===== src/rtl/uart_tx.sv =====
// uart_tx: 8N1 (optionally 8E1/8O1) UART transmitter with registered serial output
// Ports:
//   clk      - clock, all state changes on rising edge
//   reset    - asynchronous active-high reset
//   tx_start - send request, sampled only while idle
//   data_in  - byte to send, captured on the accepting edge
//   tx_out   - serial line, idles high, driven straight from a flop
//   busy     - high from the accepting edge until the frame completes
//   tx_done  - one-cycle pulse in the first idle cycle after the stop bit
module uart_tx #(
  parameter int unsigned CLKS_PER_BIT = 16,
  parameter bit          PARITY_EN    = 1'b0,
  parameter bit          PARITY_ODD   = 1'b0
) (
  input  logic       clk,
  input  logic       reset,
  input  logic       tx_start,
  input  logic [7:0] data_in,
  output logic       tx_out,
  output logic       busy,
  output logic       tx_done
);
  localparam int CW = $clog2(CLKS_PER_BIT);
  localparam logic [CW-1:0] LAST = CW'(CLKS_PER_BIT - 1);
  typedef enum logic [2:0] {IDLE, START, DATA, PARITY, STOP} state_t;
  state_t        r_state, w_state_n;
  logic [CW-1:0] r_cnt, w_cnt_n;
  logic [2:0]    r_bit, w_bit_n;
  logic [7:0]    r_data, w_data_n;
  logic          r_tx, w_tx_n;
  logic          r_busy, r_done, w_done_n;
  logic          w_last;
  assign w_last  = r_cnt == LAST;
  assign tx_out  = r_tx;
  assign busy    = r_busy;
  assign tx_done = r_done;
  always_ff @(posedge clk or posedge reset) begin
    if (reset) begin
      r_state <= IDLE;
      r_cnt   <= '0;
      r_bit   <= '0;
      r_data  <= '0;
      r_tx    <= 1'b1;
      r_busy  <= 1'b0;
      r_done  <= 1'b0;
    end else begin
      r_state <= w_state_n;
      r_cnt   <= w_cnt_n;
      r_bit   <= w_bit_n;
      r_data  <= w_data_n;
      r_tx    <= w_tx_n;
      r_busy  <= w_state_n != IDLE;
      r_done  <= w_done_n;
    end
  end
  // Outputs are computed from the next state so the registered line changes
  // exactly on the edge that enters each bit.
  always_comb begin
    w_state_n = r_state;
    w_cnt_n   = (r_state == IDLE || w_last) ? '0 : r_cnt + 1'b1;
    w_bit_n   = r_bit;
    w_data_n  = r_data;
    w_done_n  = 1'b0;
    case (r_state)
      IDLE: if (tx_start) begin
        w_state_n = START;
        w_data_n  = data_in;
        w_bit_n   = '0;
      end
      START: if (w_last) w_state_n = DATA;
      DATA: if (w_last) begin
        w_bit_n = r_bit + 3'd1;
        if (r_bit == 3'd7) w_state_n = PARITY_EN ? PARITY : STOP;
      end
      PARITY: if (w_last) w_state_n = STOP;
      STOP: if (w_last) begin
        w_state_n = IDLE;
        w_done_n  = 1'b1;
      end
      default: w_state_n = IDLE;
    endcase
    w_tx_n = (w_state_n == START)  ? 1'b0 :
             (w_state_n == DATA)   ? w_data_n[w_bit_n] :
             (w_state_n == PARITY) ? (^r_data ^ PARITY_ODD) : 1'b1;
  end
endmodule


===== config.mk =====
export PLATFORM = asap7
export DESIGN_NAME = uart_tx
export DESIGN_NICKNAME = d
export VERILOG_FILES = /design/src/rtl/uart_tx.sv
export SDC_FILE = /design/constraint.sdc
export NUM_CORES = 1
export LEC_CHECK = 0
export BUFFER_PORTS_ARGS = -buffer_cell BUFx2_ASAP7_75t_R
export CORE_MARGIN = 1.5
export CORE_UTILIZATION = 58
export CORNER = TC
export CTS_CLUSTER_SIZE = 14
export DETAILED_ROUTE_END_ITERATION = 10
export PLACE_DENSITY_LB_ADDON = 0.3
export SKIP_CTS_REPAIR_TIMING = 1
export SYNTH_ARGS = -nofsm -noshare
export SYNTH_HDL_FRONTEND = slang
export SYNTH_SLANG_ARGS = --single-unit

===== constraint.sdc =====
# times in ps, capacitances in fF
create_clock -name clk -period 440 [get_ports clk]
set_clock_uncertainty 5 [all_clocks]
set_input_delay 110 -clock clk [delete_from_list [all_inputs] [get_ports clk]]
set_output_delay 110 -clock clk [all_outputs]
set_load 1 [all_outputs]

===== asap7_excerpts/config.mk =====
# Some lines of asap7/config.mk
# A value set with ?= is a default, which the design's own settings replace.
export DONT_USE_CELLS          = *x1p*_ASAP7* *xp*_ASAP7*
export DONT_USE_CELLS          += SDF* ICG*
export MIN_ROUTING_LAYER       ?= M2
export MIN_CLK_ROUTING_LAYER   ?= M4
export MAX_ROUTING_LAYER       ?= M7

===== asap7_excerpts/tech.lef =====
# Some lines of asap7/lef/asap7_tech_1x_201209.lef
LAYER M2
  TYPE ROUTING ;
  DIRECTION HORIZONTAL ;
  WIDTH 0.018 ;
  PITCH 0.045 0.036 ;
END M2
LAYER M3
  TYPE ROUTING ;
  DIRECTION VERTICAL ;
  PITCH 0.036 ;
  WIDTH 0.018 ;
END M3
LAYER M4
  TYPE ROUTING ;
  DIRECTION HORIZONTAL ;
  PITCH 0.048 ;
  WIDTH 0.024 ;
END M4
LAYER M5
  TYPE ROUTING ;
  DIRECTION VERTICAL ;
  PITCH 0.048 ;
  WIDTH 0.024 ;
END M5
LAYER M6
  TYPE ROUTING ;
  DIRECTION HORIZONTAL ;
  PITCH 0.064 ;
  WIDTH 0.032 ;
END M6
LAYER M7
  TYPE ROUTING ;
  DIRECTION VERTICAL ;
  PITCH 0.064 ;
  WIDTH 0.032 ;
  TYPE ROUTING ;
  DIRECTION VERTICAL ;
END M7
# Some lines of asap7/lef/asap7sc7p5t_28_R_1x_220121a.lef
SITE asap7sc7p5t
  CLASS CORE ;
  SIZE 0.054 BY 0.270 ;
END asap7sc7p5t

===== asap7_excerpts/setRC.tcl =====
# Some lines of asap7/setRC.tcl
# Resistance in kohm and capacitance in fF, per um of wire. Final timing uses extracted values instead.
set_layer_rc -layer M2 -resistance 4.62311E-02 -capacitance 1.84542E-01
set_layer_rc -layer M3 -resistance 3.63251E-02 -capacitance 1.53955E-01
set_layer_rc -layer M4 -resistance 2.03083E-02 -capacitance 1.89434E-01
set_layer_rc -layer M5 -resistance 1.93005E-02 -capacitance 1.71593E-01
set_layer_rc -layer M6 -resistance 1.18619E-02 -capacitance 1.76146E-01
set_layer_rc -layer M7 -resistance 1.25311E-02 -capacitance 1.47030E-01
set_wire_rc -signal -resistance 3.23151E-02 -capacitance 1.73323E-01
set_wire_rc -clock -resistance 5.13971E-02 -capacitance 1.44549E-01

===== asap7_excerpts/cells.lib =====
/* An excerpt, not the whole library; the values are those that the flow read. Cells: for some kinds
   of gate, the type with the most total area after synthesis (run 1). Some cells of the worst setup
   path after synthesis (run 1) are included. Some of that path's arcs have their delay table, in
   full. Where several tables fit an arc's edges, the slowest sets its delay; tables that set no
   delay on this path are left out. Units and nominal conditions, the same in each file, are given
   once. Everything else is left out. */
/* asap7/lib/NLDM/asap7sc7p5t_AO_RVT_TT_nldm_211120.lib.gz */
library (asap7sc7p5t_AO_RVT_TT_nldm_211120) {
  delay_model : table_lookup;
  capacitive_load_unit (1,ff);
  leakage_power_unit : "1pW";
  time_unit : "1ps";
  voltage_unit : "1V";
  nom_temperature : 25;
  nom_voltage : 0.7;
  operating_conditions (PVT_0P7V_25C) {
    process : 1;
    temperature : 25;
    voltage : 0.7;
  }
  cell (AO21x1_ASAP7_75t_R) {
    area : 0.08748;
    leakage_power () {
      value : 121.333;
    }
    pin (Y) {
      direction : output;
      function : "(A1 * A2) + (B)";
      max_capacitance : 46.08;
    }
    pin (A1) {
      direction : input;
      capacitance : 0.556025;
    }
    pin (A2) {
      direction : input;
      capacitance : 0.57002;
    }
    pin (B) {
      direction : input;
      capacitance : 0.570737;
    }
  }
}
/* asap7/lib/NLDM/asap7sc7p5t_INVBUF_RVT_TT_nldm_220122.lib.gz */
library (asap7sc7p5t_INVBUF_RVT_TT_nldm_211120) {
  lu_table_template (delay_template_7x7_x1) {
    variable_1 : input_net_transition;
    variable_2 : total_output_net_capacitance;
  }
  cell (BUFx6f_ASAP7_75t_R) {
    area : 0.1458;
    pin (Y) {
      direction : output;
      function : "A";
      max_capacitance : 184.32;
      timing () {
        related_pin : "A";
        timing_sense : positive_unate;
        timing_type : combinational;
        cell_fall (delay_template_7x7_x1) {
          index_1 ("5, 10, 20, 40, 80, 160, 320");
          index_2 ("2.88, 5.76, 11.52, 23.04, 46.08, 92.16, 184.32");
          values ( \
            "15.8558, 18.1043, 21.8641, 28.5753, 41.4033, 66.7055, 117.228", \
            "17.6858, 19.9362, 23.7036, 30.4251, 43.2495, 68.5685, 119.083", \
            "21.2604, 23.4789, 27.2467, 33.9522, 46.7578, 72.028, 122.543", \
            "27.2737, 29.6023, 33.501, 40.2615, 53.0502, 78.4474, 128.971", \
            "35.5785, 38.1133, 42.1747, 49.1103, 61.9839, 87.2891, 137.748", \
            "46.8189, 49.6562, 54.0969, 61.3466, 74.2953, 99.6163, 150.213", \
            "62.2754, 65.5446, 70.569, 78.3292, 91.6669, 116.761, 167" \
          );
        }
      }
    }
    pin (A) {
      direction : input;
      capacitance : 1.20287;
    }
  }
}
/* asap7/lib/NLDM/asap7sc7p5t_OA_RVT_TT_nldm_211120.lib.gz */
library (asap7sc7p5t_OA_RVT_TT_nldm_211120) {
  lu_table_template (delay_template_7x7_x1) {
    variable_1 : input_net_transition;
    variable_2 : total_output_net_capacitance;
  }
  cell (OA33x2_ASAP7_75t_R) {
    area : 0.1458;
    pin (Y) {
      direction : output;
      function : "(A1 * B1) + (A1 * B2) + (A1 * B3) + (A2 * B1) + (A2 * B2) + (A2 * B3) + (A3 * B1) + (A3 * B2) + (A3 * B3)";
      max_capacitance : 92.16;
      timing () {
        related_pin : "A3";
        timing_sense : positive_unate;
        timing_type : combinational;
        when : "(!A1 * !A2 * B1 * B2 * B3)";
        cell_fall (delay_template_7x7_x1) {
          index_1 ("5, 10, 20, 40, 80, 160, 320");
          index_2 ("1.44, 2.88, 5.76, 11.52, 23.04, 46.08, 92.16");
          values ( \
            "39.5353, 43.8393, 50.6392, 61.748, 81.6656, 119.597, 194.568", \
            "40.8138, 45.0999, 51.8797, 63.022, 82.8939, 120.823, 195.827", \
            "43.3018, 47.5896, 54.3857, 65.5762, 85.4397, 123.366, 198.367", \
            "49.3225, 53.6053, 60.3785, 71.5908, 91.4586, 129.385, 204.393", \
            "60.7115, 65.0972, 71.9632, 83.2103, 103.155, 141.067, 216.078", \
            "77.7509, 82.3752, 89.4932, 100.993, 121.137, 159.22, 234.222", \
            "101.349, 106.544, 114.124, 126.022, 146.22, 184.364, 259.574" \
          );
        }
      }
    }
    pin (A1) {
      direction : input;
      capacitance : 0.515753;
    }
    pin (A2) {
      direction : input;
      capacitance : 0.48583;
    }
    pin (A3) {
      direction : input;
      capacitance : 0.550441;
    }
    pin (B1) {
      direction : input;
      capacitance : 0.548862;
    }
    pin (B2) {
      direction : input;
      capacitance : 0.529477;
    }
    pin (B3) {
      direction : input;
      capacitance : 0.585068;
    }
  }
}
/* asap7/lib/NLDM/asap7sc7p5t_SEQ_RVT_TT_nldm_220123.lib */
library (asap7sc7p5t_SEQ_RVT_TT_nldm_220123) {
  lu_table_template (delay_template_7x7) {
    variable_1 : input_net_transition;
    variable_2 : total_output_net_capacitance;
  }
  cell (DFFASRHQNx1_ASAP7_75t_R) {
    area : 0.37908;
    leakage_power () {
      value : 288.555;
    }
    pin (QN) {
      direction : output;
      function : "IQN";
      max_capacitance : 46.08;
      timing () {
        related_pin : "CLK";
        timing_sense : non_unate;
        timing_type : rising_edge;
        cell_fall (delay_template_7x7) {
          index_1 ("5, 10, 20, 40, 80, 160, 320");
          index_2 ("0.72, 1.44, 2.88, 5.76, 11.52, 23.04, 46.08");
          values ( \
            "52.3163, 58.133, 67.2161, 80.6453, 102.26, 141.037, 216.121", \
            "54.0278, 59.8579, 68.9454, 82.3745, 103.994, 142.767, 217.848", \
            "57.3852, 63.2169, 72.3062, 85.7377, 107.359, 146.133, 221.215", \
            "63.0432, 68.8819, 77.9739, 91.4094, 113.046, 151.79, 226.828", \
            "71.2421, 77.1001, 86.1947, 99.6339, 121.274, 160.028, 235.072", \
            "82.509, 88.3227, 97.4044, 110.844, 132.466, 171.227, 246.26", \
            "97.6352, 103.419, 112.47, 125.896, 147.549, 186.348, 261.403" \
          );
        }
      }
    }
    pin (CLK) {
      direction : input;
      capacitance : 0.462899;
    }
    pin (D) {
      direction : input;
      capacitance : 0.561679;
    }
    pin (RESETN) {
      direction : input;
      capacitance : 0.73979;
    }
    pin (SETN) {
      direction : input;
      capacitance : 1.07945;
    }
    ff (IQN,IQNN) {
      clear : "!SETN";
      clocked_on : "CLK";
      next_state : "!D";
      preset : "!RESETN";
    }
  }
}
/* asap7/lib/NLDM/asap7sc7p5t_SIMPLE_RVT_TT_nldm_211120.lib.gz */
library (asap7sc7p5t_SIMPLE_RVT_TT_nldm_211120) {
  cell (AND2x2_ASAP7_75t_R) {
    area : 0.08748;
    leakage_power () {
      value : 149.786;
    }
    pin (Y) {
      direction : output;
      function : "(A * B)";
      max_capacitance : 92.16;
    }
    pin (A) {
      direction : input;
      capacitance : 0.483326;
    }
    pin (B) {
      direction : input;
      capacitance : 0.526322;
    }
  }
  cell (XNOR2x2_ASAP7_75t_R) {
    area : 0.16038;
    leakage_power () {
      value : 236.537;
    }
    pin (Y) {
      direction : output;
      function : "(A * B) + (!A * !B)";
      max_capacitance : 92.16;
    }
    pin (A) {
      direction : input;
      capacitance : 0.972655;
    }
    pin (B) {
      direction : input;
      capacitance : 0.940348;
    }
  }
}

# Cells and area after synthesis (run 1), for the excerpt's cell types
synth_cell_usage:
  columns: ["cell_type", "count", "total_area_um2"]
  rows:
  - ["DFFASRHQNx1", 21, 7.961]
  - ["XNOR2x2", 7, 1.123]
  - ["AND2x2", 9, 0.787]
  - ["AO21x1", 9, 0.787]
  - ["BUFx6f", 1, 0.146]
  - ["OA33x2", 1, 0.146]
  - ["types not in the excerpt (27)", 85, 8.019]
  - ["all cells", 133, 18.969]

# Slew, load and delay along the worst setup path after synthesis (run 1)
# Ideal clock, no wire load.
synth_launch:
  kind: "register to register"
  launch_clock_arrival_ps: 0.0
synth_path_arcs:
  columns: ["cell_type", "pins", "edges", "in_slew_ps", "load_fF", "arc_delay_ps", "t_out_ps"]
  rows:
  - ["DFFASRHQNx1", "CLK->QN", "rise->fall", 0.0, 3.63, 69.0, 69.0]
  - ["OR4x2", "B->Y", "fall->fall", 42.9, 4.70, 61.1, 130.0]
  - ["OR4x2", "D->Y", "fall->fall", 29.0, 2.76, 54.2, 184.2]
  - ["BUFx6f", "A->Y", "fall->fall", 22.3, 6.85, 24.9, 209.1]
  - ["OA21x2", "B->Y", "fall->fall", 12.7, 0.54, 17.8, 227.0]
  - ["OA33x2", "A3->Y", "fall->fall", 8.4, 0.39, 37.3, 264.2]
  - ["OA211x2", "B->Y", "fall->fall", 13.1, 0.55, 35.4, 299.6]
  - ["OA21x2", "A1->Y", "fall->fall", 12.6, 0.89, 24.4, 324.0]
  - ["OA31x2", "A2->Y", "fall->fall", 9.5, 0.56, 22.9, 346.9]
synth_path_end:
  arrival_time_ps: 346.9
  t_required_ps: 426.2
  setup_slack_ps: 79.4

==> impl_metrics.json, run 1 <==
{
  "cp.arrival_ps": 420,
  "critPathLaunchType": "flop",
  "slew_viol_final": 0,
  "syn_to_final_growth_pct": 13.7,
  "htreeDepth": 1,
  "finalHoldViolations": 0,
  "grt_max_degree": 22,
  "synth_area_um2": 19.0,
  "final_cell_mix": "21 x DFFASRHQNx1, 21 x TIEHIx1, 17 x INVx1, 16 x BUFx2",
  "numPortBuffers": 13,
  "die_w_um": 8.72,
  "antenna_left": 0,
  "num_antenna_cells": 0,
  "setup_viol": 0,
  "endpoint_kind": "flop",
  "power.leakage_uw": 0.0148,
  "cts_tree": "built",
  "layout.cells.non_filler": 204,
  "synth.avg_cell_area_um2": 0.143,
  "wl_m2_um": 114,
  "synthTopCellsByArea": "DFFASRHQNx1 42%, XNOR2x2 5.9%, AND2x2 4.2%",
  "syn_inst": 133,
  "ys_seq_elements": 21,
  "relSlewSlack_pct": 45.7,
  "ys_seq_area_share_pct": 42.0,
  "firstDrtPassIters": 2,
  "hpwl_um": 242,
  "grt_overflow": 0,
  "gr-usage-all-layers_pct": 5.08,
  "worst_slack_ps": 59.9,
  "power-per-cell-area_nw_per_um2": 14100,
  "grt_first_pass_wirelength_um": 523,
  "vias": 1247,
  "routed_wl_um": 304,
  "synth_largest_area_cell": "DFFASRHQNx1",
  "final.min_clock_period_ps": 380,
  "routedWlPerCell_um": 1.49,
  "die-area_um2": 76.0,
  "cts.path.max_buffers": 2,
  "yosysWarnings": 1,
  "fin_nets": 176,
  "clk_latency_ps": 47,
  "m3_length_um": 153,
  "io_pins": 14,
  "start_util_pct": 62.0,
  "final.fill_count": 176,
  "peakVddDrop_v": 0.00837,
  "hold_class": "flop to flop",
  "maxCapViolations": 0,
  "synth_top_area_share_pct": 42.0,
  "viasPerCell": 6.11,
  "rows": 20,
  "setup_tns_ps": 0,
  "cts_made_buffers": 3,
  "worst_pin_slew_ps": 174,
  "rsz0062_at_grt": "no",
  "gp_congestion": 0.474,
  "max_freq_mhz": 2630,
  "clock-sinks": 21,
  "post-route-period-util_pct": 86.4,
  "die_y_um": 8.72,
  "clkTransAtPathRegs_ps": 36,
  "cts-root-buf": "BUFx2",
  "worstSetupPathType": "flop to flop",
  "drive_gt1_share_pct": 34.8,
  "required_ps": 480,
  "post-place-cells": 200,
  "drc": 0,
  "wl_m4_um": 26,
  "grt_pass1_vias": 1169,
  "synth.distinct_cells": 33,
  "status": "finished clean",
  "cp_max_fo": 12,
  "initialDrtViolationCount": 31,
  "pre_cts_ws_ps": 48.9,
  "core_area_um2": 30.6
}
==> where the power goes <==
part	switching, µW	internal (µW)
clock network	17.3	16.6
registers	24.5	82.4
logic	63.4	99.4
==> per-layer routing <==
| layer | vias up | global-route usage, % | part of all wire [%] |
|---|---|---|---|
| M7 | - | 0 | 0 |
| M6 | 0 | 0 | 0 |
| M5 | 0 | 1.83 | 3.3 |
| M4 | 12 | 1.22 | 8.6 |
| M3 | 63 | 10.4 | 50 |
| M2 | 684 | 11.3 | 38 |
| M1 | 488 | - | - |
==> logic make-up (layout without fill, tap and decap cells) <==
| group | Yosys count | in the layout | synth area share (%) |
|---|---|---|---|
| AO/OA/AOI/OAI | 29 | 29 | 17.2 |
| other | 1 | 21 | 0.231 |
| XOR/XNOR | 8 | 8 | 6.76 |
| flip-flops | 21 | 21 | 42.0 |
| adder cells (fa/ha/maj) | 1 | 1 | 0.769 |
| buffers and inverters | 23 | 34 | 8.22 |
| AND/OR/NAND/NOR | 50 | 50 | 24.8 |
==> sequential cells by signal, indices dropped and copies added, names as in the netlist <==
name / count
tx_done: 1
r_state: 3
r_data: 8
r_cnt: 4
r_bit: 3
tx_out: 1
busy: 1
==> worst max-delay path, stage by stage (launching register included) <==
cell         delay [ps]
DFFASRHQNx1          82
OR4x2                65
OR4x2                70
AO21x1               31
NAND2x1              14
INVx1                17
OR3x1                29
OA211x2              36
OA31x2               24
==> cell usage after synthesis <==
cell         number
DFFASRHQNx1      21
INVx1            17
AND2x2            9
AO21x1            9
NAND2x1           8
NOR2x1            8
OR3x1             7
XNOR2x2           7
OA21x2            6
AND3x1            5
BUFx8             3
OR2x2             3
AND4x2            2
AO32x1            2
AOI21x1           2
BUFx2             2
OA211x2           2
OA22x2            2
OAI21x1           2
OR2x4             2
OR4x2             2
AND4x1            1
AO22x1            1
BUFx6f            1
MAJx3             1
NOR3x1            1
OA31x2            1
OA33x2            1
OAI22x1           1
OR5x1             1
OR5x2             1
TIEHIx1           1
XOR2x2            1
==> layout make-up <==
type / instances / area, µm² / share of cell area [%]
tie: 21 / 0.919 / 4.26
tap: 40 / 1.17 / 5.41
clock buffer: 4 / 0.423 / 1.96
inverter: 17 / 0.744 / 3.45
sequential: 21 / 7.96 / 36.9
timing repair buffer: 13 / 0.948 / 4.39
multi-input combinational: 88 / 9.40 / 43.6
==> worst paths after layout <==
check                           startpoint  slack [ps]  cells past startpoint       end
worst min-delay path              r_cnt[2]          68                      2  r_cnt[2]
worst max register to register    r_cnt[0]          60                      8    tx_out
worst max-delay path              r_cnt[0]          60                      8    tx_out
worst min register to register    r_cnt[2]          68                      2  r_cnt[2]
max in group asynchronous            reset         263                      2    tx_out
min in group asynchronous            reset          95                      2  r_bit[2]
==> through the flow <==
stage | hold slack (ps) | cell area [µm²] | total power, µW | utilization, %
final | 67.9 | 21.6 | 304 | 70.4
after detailed placement | 70.9 | 21.1 | 272 | 69.0
after floorplan | 67.6 | 19.8 | 260 | -
after CTS | 68.4 | 21.6 | 305 | 70.4
after global placement | 69.5 | 21.1 | 268 | 69.0
after global routing | 70.8 | 21.6 | 316 | 70.4
(Power assumes the default switching activity.)
==> run 2, diff against run 1 <==
- RECOVER_POWER: not set -> 100
==> impl_metrics.json, run 2 (same netlist as run 1, synthesis figures left out) <==
{
  "routedWlPerCell_um": 1.49,
  "status": "finished clean",
  "io_pins": 14,
  "hold_class": "flop to flop",
  "cts-root-buf": "BUFx2",
  "grt_overflow": 0,
  "largest_register_ff_count": 8,
  "htreeDepth": 1,
  "numPortBuffers": 13,
  "post-route-period-util_pct": 90.5,
  "die_w_um": 8.72,
  "vias": 1234,
  "largestRegisters": "r_data x8, r_cnt x4",
  "fin_nets": 176,
  "rows": 20,
  "critPathLaunchType": "flop",
  "final.fill_count": 176,
  "slew_viol_final": 0,
  "setup_viol": 0,
  "hpwl_um": 242,
  "drc": 0,
  "clk_latency_ps": 47,
  "endpoint_kind": "flop",
  "cts_tree": "built",
  "drive_gt1_share_pct": 33.5,
  "final.min_clock_period_ps": 398,
  "regMostFlops": "r_data",
  "layout.cells.non_filler": 204,
  "fin_hold_ws_ps": 67.8,
  "power-per-cell-area_nw_per_um2": 14100,
  "cp_max_fo": 21,
  "start_util_pct": 62.0,
  "grt_max_degree": 22,
  "max_freq_mhz": 2510,
  "worst_pin_slew_ps": 177,
  "cts.path.max_buffers": 2,
  "rr_worst_depth": 8,
  "peakVddDrop_v": 0.00834,
  "relSlewSlack_pct": 44.6,
  "gp_congestion": 0.474,
  "gr-usage-all-layers_pct": 5.08,
  "final_cell_mix": "21 x DFFASRHQNx1, 21 x TIEHIx1, 17 x INVx1, 16 x BUFx2",
  "initialDrtViolationCount": 27,
  "core_area_um2": 30.6,
  "clock-sinks": 21,
  "viasPerCell": 6.05,
  "required_ps": 480,
  "die_y_um": 8.72,
  "rsz0062_at_grt": "no",
  "grt_pass1_vias": 1169,
  "maxCapViolations": 0,
  "num_antenna_cells": 0,
  "power.leakage_uw": 0.0147,
  "firstDrtPassIters": 2,
  "finalPower_uw": 304,
  "finalHoldViolations": 0,
  "setup_tns_ps": 0,
  "die-area_um2": 76.0,
  "cp.arrival_ps": 438,
  "grt_first_pass_wirelength_um": 523,
  "antenna_left": 0,
  "worstSetupPathType": "flop to flop",
  "cts_made_buffers": 3,
  "syn_to_final_growth_pct": 13.5,
  "worstHoldPathCells": 2,
  "clkTransAtPathRegs_ps": 36,
  "post-place-cells": 200,
  "routed_wl_um": 303
}
run 2: cell count changes in the layout (fill, tap and decap cells not counted):
cell | before | now
OR4x2 | 2 | 1
OR4x1 | 0 | 1
AND4x1 | 1 | 2
AND4x2 | 2 | 1
run 2: power breakdown:
part,switching [µW],internal (µW),leakage [µW]
clock,17.3,16.6,0.000512
combinational,63.4,99.5,0.0107
sequential,24.4,82.4,0.00347
run 2: per-stage QoR:
| step | setup slack, ps | cell area [µm²] | utilization, % |
|---|---|---|---|
| final | 41.6 | 21.5 | 70.3 |
| after global routing | 29.3 | 21.5 | 70.3 |
| after CTS | 60.8 | 21.6 | 70.4 |
| after detailed placement | 48.9 | 21.1 | 69.0 |
| after global placement | 52.0 | 21.1 | 69.0 |
| after floorplan | 79.4 | 19.8 | - |
run 2: cell type report:
class                           instances  area (µm²)  area share (%)
Timing Repair Buffer                   13       0.948            4.40
Inverter                               17       0.744            3.45
Tap cell                               40        1.17            5.42
Multi-Input combinational cell         88        9.37            43.5
Tie cell                               21       0.919            4.27
Sequential cell                        21        7.96            37.0
Clock buffer                            4       0.423            1.96
run 2: path summary, 6_finish.rpt:
kind	start	to	slack, ps
max	r_state[0]	tx_out	42
min	r_cnt[2]	r_cnt[2]	68
max reg2reg	r_state[0]	tx_out	42
min reg2reg	r_cnt[2]	r_cnt[2]	68
max in group asynchronous	reset	tx_out	262
min in group asynchronous	reset	r_bit[2]	96
run 2: worst max-delay path, stage by stage, from the launching register on:
cell and delay (ps):
DFFASRHQNx1 84, AND4x1 108, INVx1 36, AO21x1 33
NAND2x1 14, INVx1 18, OR3x1 29, OA211x2 36
OA31x2 24
run 2: layer usage:
| metal | GRT usage [%] | routed length [µm] | vias up |
|---|---|---|---|
| M7 | 0 | 0 | - |
| M6 | 0 | 0 | 0 |
| M5 | 1.83 | 10 | 0 |
| M4 | 1.22 | 24 | 12 |
| M3 | 10.4 | 156 | 61 |
| M2 | 11.3 | 112 | 673 |
| M1 | - | - | 488 |
